$ cat config.mk
export PLATFORM = asap7
export DESIGN_NAME = comp_4_cascade
export DESIGN_NICKNAME = d
export VERILOG_FILES = /design/src/rtl/comp_4_cascade.sv
export SDC_FILE = /design/constraint.sdc
export NUM_CORES = 1
export LEC_CHECK = 0
export BUFFER_PORTS_ARGS = -buffer_cell BUFx2_ASAP7_75t_R
export CORE_AREA = 1 1 5.1 5.3
export CORNER = TC
export DETAILED_ROUTE_END_ITERATION = 6
export DIE_AREA = 0 0 6.1 6.3
export PLACE_DENSITY_LB_ADDON = 0.2
export SLEW_MARGIN = 20
export SYNTH_ARGS = -nofsm -noshare
export SYNTH_HDL_FRONTEND = slang
export SYNTH_SLANG_ARGS = --single-unit
$ cat constraint.sdc
# times in ps, capacitances in fF
create_clock -name clk -period 295 [get_ports clk]
set_clock_uncertainty 10 [all_clocks]
set_input_delay 59 -clock clk [delete_from_list [all_inputs] [get_ports clk]]
set_output_delay 59 -clock clk [all_outputs]
set_load 2 [all_outputs]
$ cat src/rtl/comp_4_cascade.sv
// One slice of a cascadable unsigned magnitude comparator. The local compare wins
// when the slices differ; when they are equal, the lower stage's verdict passes through.
module comp_4_cascade #(
    parameter int WIDTH = 4
) (
    input  logic             clk,
    input  logic             rst_n,
    input  logic [WIDTH-1:0] a,
    input  logic [WIDTH-1:0] b,
    input  logic             last_gt,
    input  logic             last_eq,
    input  logic             last_lt,
    input  logic             in_valid,
    output logic             gt,
    output logic             eq,
    output logic             lt,
    output logic             cascade_err,
    output logic             gt_q,
    output logic             eq_q,
    output logic             lt_q,
    output logic             err_q,
    output logic             out_valid
);

    logic local_gt;
    logic local_lt;
    logic gt_d;
    logic eq_d;
    logic lt_d;
    logic err_d;

    assign local_gt = (a > b);
    assign local_lt = (a < b);

    // Exactly one of last_* may be set; anything else is a broken chain.
    always_comb begin
        cascade_err = 1'b1;
        case ({last_gt, last_eq, last_lt})
            3'b100, 3'b010, 3'b001: cascade_err = 1'b0;
            default:                cascade_err = 1'b1;
        endcase
    end

    // Priority keeps the result one-hot even for a malformed cascade:
    // local gt, local lt, then last_gt, then last_lt, otherwise eq.
    always_comb begin
        gt = 1'b0;
        eq = 1'b0;
        lt = 1'b0;
        if (local_gt) begin
            gt = 1'b1;
        end else if (local_lt) begin
            lt = 1'b1;
        end else if (last_gt) begin
            gt = 1'b1;
        end else if (last_lt) begin
            lt = 1'b1;
        end else begin
            eq = 1'b1;
        end
    end

    // in_valid qualifies the inputs for one capture; there is no ready, so the
    // result appears one cycle later with out_valid and holds until the next capture.
    always_comb begin
        gt_d  = gt_q;
        eq_d  = eq_q;
        lt_d  = lt_q;
        err_d = err_q;
        if (in_valid) begin
            gt_d  = gt;
            eq_d  = eq;
            lt_d  = lt;
            err_d = cascade_err;
        end
    end

    always_ff @(posedge clk or negedge rst_n) begin
        if (!rst_n) begin
            gt_q      <= 1'b0;
            eq_q      <= 1'b0;
            lt_q      <= 1'b0;
            err_q     <= 1'b0;
            out_valid <= 1'b0;
        end else begin
            gt_q      <= gt_d;
            eq_q      <= eq_d;
            lt_q      <= lt_d;
            err_q     <= err_d;
            out_valid <= in_valid;
        end
    end

endmodule

==> impl_results.md <==
- Post-Route WL: 88 µm
- M2 WL: 25 µm
- # rows: 15
- Hold-fix buffers, CTS: 0
- Routed wl M3: 37 µm
- Final Slew Violations: 0
- Sink Count: 5
- # IOs: 23
- Average vias per placed instance: 3.93
- Proportion of layout cells with a drive suffix above 1: 54.5%
- Status: finished clean
- # diodes: 0
- Die area: 38.4 µm²
- CP Capture Type: output port
- Setup violators final: 0
- M4 routed WL: 13 µm
- Number of global-route vias before repair: 457
- First-pass GRT wire length: 162 µm
- Root buf cell: BUFx2
- Syn Inst Count: 44
- Clk pin slew, worst setup/hold paths: 12 ps
- Setup TNS: 0 ps
- Drt wl/cell: 0.822 µm
- Final hold vios: 0
- Area added between synthesis and finish: 59.1%
- Clock Tree Buf Depth: 2
- Core Area: 16.4 µm²
- Leakage power: 5.85 nW
- DRT iter0 DRCs: 4
- Grt ovf: 0
- Setup CP Type: primary input to output port
- F_max: 3470 MHz
- Initial Utilization: 33.1%
- Crit path DAT: 219 ps
- Worst slew pin tran: 39.4 ps
- CP Max Fanout: 4
- Max H-tree Level: 1
- GPL Wtd Cong: 0.495
- Warnings, synthesis: 1
- Maximum vdd drop: 1970 µV
- Syn Std Cell Area: 5.42 µm²
- RR Startpoint: err_q
- Synth unique cells: 17
- Vias: 420
- CTS tree: done
- HP Class: primary input to asynchronous set/reset pin
- Tmin final: 288 ps
- Max cap viols: 0
- FILL cells: 103
- DRC: 0
- First drt pass iteration count: 2
- Post-route ant nets: 0
- Fin util: 52.6%
- Post-CTS Resized: 0
- Total track usage: 3.45%
- RSZ-0062 raised after global routing: no
- #FFs+latches synth: 5
- Detailed Place HPWL: 86.7 µm
- IO buf count: 22
- Seq/Total Area, Yosys: 34.9%
- Clock latency at the later pin of the worst-skew pair: 34 ps
- Crit. Startpoint: a[0]
- DIE WIDTH: 6.10 µm
- Height of the die: 6.30 µm
- Worst Setup Start Kind: primary input
- Largest net degree at the start of global routing: 9
- Final-stage net count: 92
- Period utilization: 97.7%
- Power Density: 7350 nW/µm²
- WP data required: 226 ps
- Synthesized area per cell: 0.123 µm²
- Setup Fix Bufs, Post-CTS: 0
- Total CTS buffers: 3
- Max_slew headroom: 87.7%
layout make-up:
cell class / instances / area, µm² / area share, %
tap: 30 / 0.875 / 10.1
inverter: 12 / 0.525 / 6.08
timing repair buffer: 25 / 1.87 / 21.6
multi-input combinational: 26 / 2.96 / 34.3
sequential: 5 / 1.90 / 22.0
tie: 5 / 0.219 / 2.53
clock buffer: 4 / 0.292 / 3.38
worst max-delay path: stages:
cell,delay (ps)
BUFx2,13
INVx1,10
AND2x2,23
OR5x2,66
AND2x2,27
BUFx2,21
worst paths after layout:
path / cells past startpoint / to / slack, ps
setup reg to reg: 2 / err_q / 175
hold / removal: 1 / lt_q / 6
max in group asynchronous: 1 / err_q / 254
setup / recovery: 6 / gt / 7
min in group clk: 1 / out_valid / 26
hold reg to reg: 1 / lt_q / 48
registers in the layout, indices dropped and copies added (netlist names):
| signal | flops |
|---|---|
| lt_q | 1 |
| eq_q | 1 |
| out_valid | 1 |
| gt_q | 1 |
| err_q | 1 |
Yosys cell counts:
cell          n  area [µm²]
OA21x2        2       0.204
AO21x2        1       0.102
OR5x2         1       0.131
AND2x2        4       0.350
INVx1        12       0.525
AOI22x1       1       0.146
AO21x1        2       0.175
MAJx2         2       0.262
NAND2x1       2       0.175
DFFASRHQNx1   5        1.90
NOR2x1        3       0.262
AO22x2        1       0.146
XNOR2x1       2       0.350
NOR2x2        1       0.146
TIEHIx1       1      0.0437
XNOR2x2       1       0.160
OAI21x1       3       0.350
routing by layer:
metal,track usage (%),part of all wire [%],vias to the layer above
M1,-,-,192
M3,5.78,42,27
M5,3.92,14,0
M4,2.52,15,13
M6,0,0,0
M2,5.15,28,188
M7,0,0,-
cell usage in the layout (no fill, tap or decap), drive strengths merged:
cell type and instances:
NAND2 2, TIEHI 5, INV 12, MAJ 2, AND2 4, OAI21 3
AO22 1, OR5 1, BUF 29, NOR2 4, OA21 2, DFFASRHQN 5
AO21 3, AOI22 1, XNOR2 3
cell families (layout without fill, tap and decap cells):
logic type,after synthesis,after routing,share of synthesized area [%]
xor gates and xnor gates,3,3,9.41
buffers and inverters,12,41,9.68
AOI/OAI and AO/OA,10,10,20.7
and+or+nand+nor,11,11,19.6
other,1,5,0.806
adders and majority gates,2,2,4.84
DFF,5,5,34.9
where the power goes:
group / internal [mW] / total, mW / switching [mW]
registers: 0.0177 / 0.0188 / 0.00104
logic: 0.0122 / 0.0236 / 0.0114
clock network: 0.0135 / 0.0210 / 0.00750
total: 0.0435 / 0.0634 / 0.0199
through the flow:
| stage | area [µm²] | instances | worst slack [ps] | total power, mW | hold WS (ps) |
|---|---|---|---|---|---|
| after floorplan | 5.60 | 48 | 39.2 | 0.0326 | 27.8 |
| after CTS | 8.63 | 107 | 5.59 | 0.0641 | 6.39 |
| final | 8.63 | 107 | 6.65 | 0.0634 | 6.45 |
| after global routing | 8.63 | 107 | 2.41 | 0.0659 | 6.79 |
| after detailed placement | 8.34 | 103 | -0.0202 | 0.0430 | 45.1 |
| after global placement | 8.34 | 103 | 1.31 | 0.0429 | 44.9 |
Power figures use the tool's default switching activity.
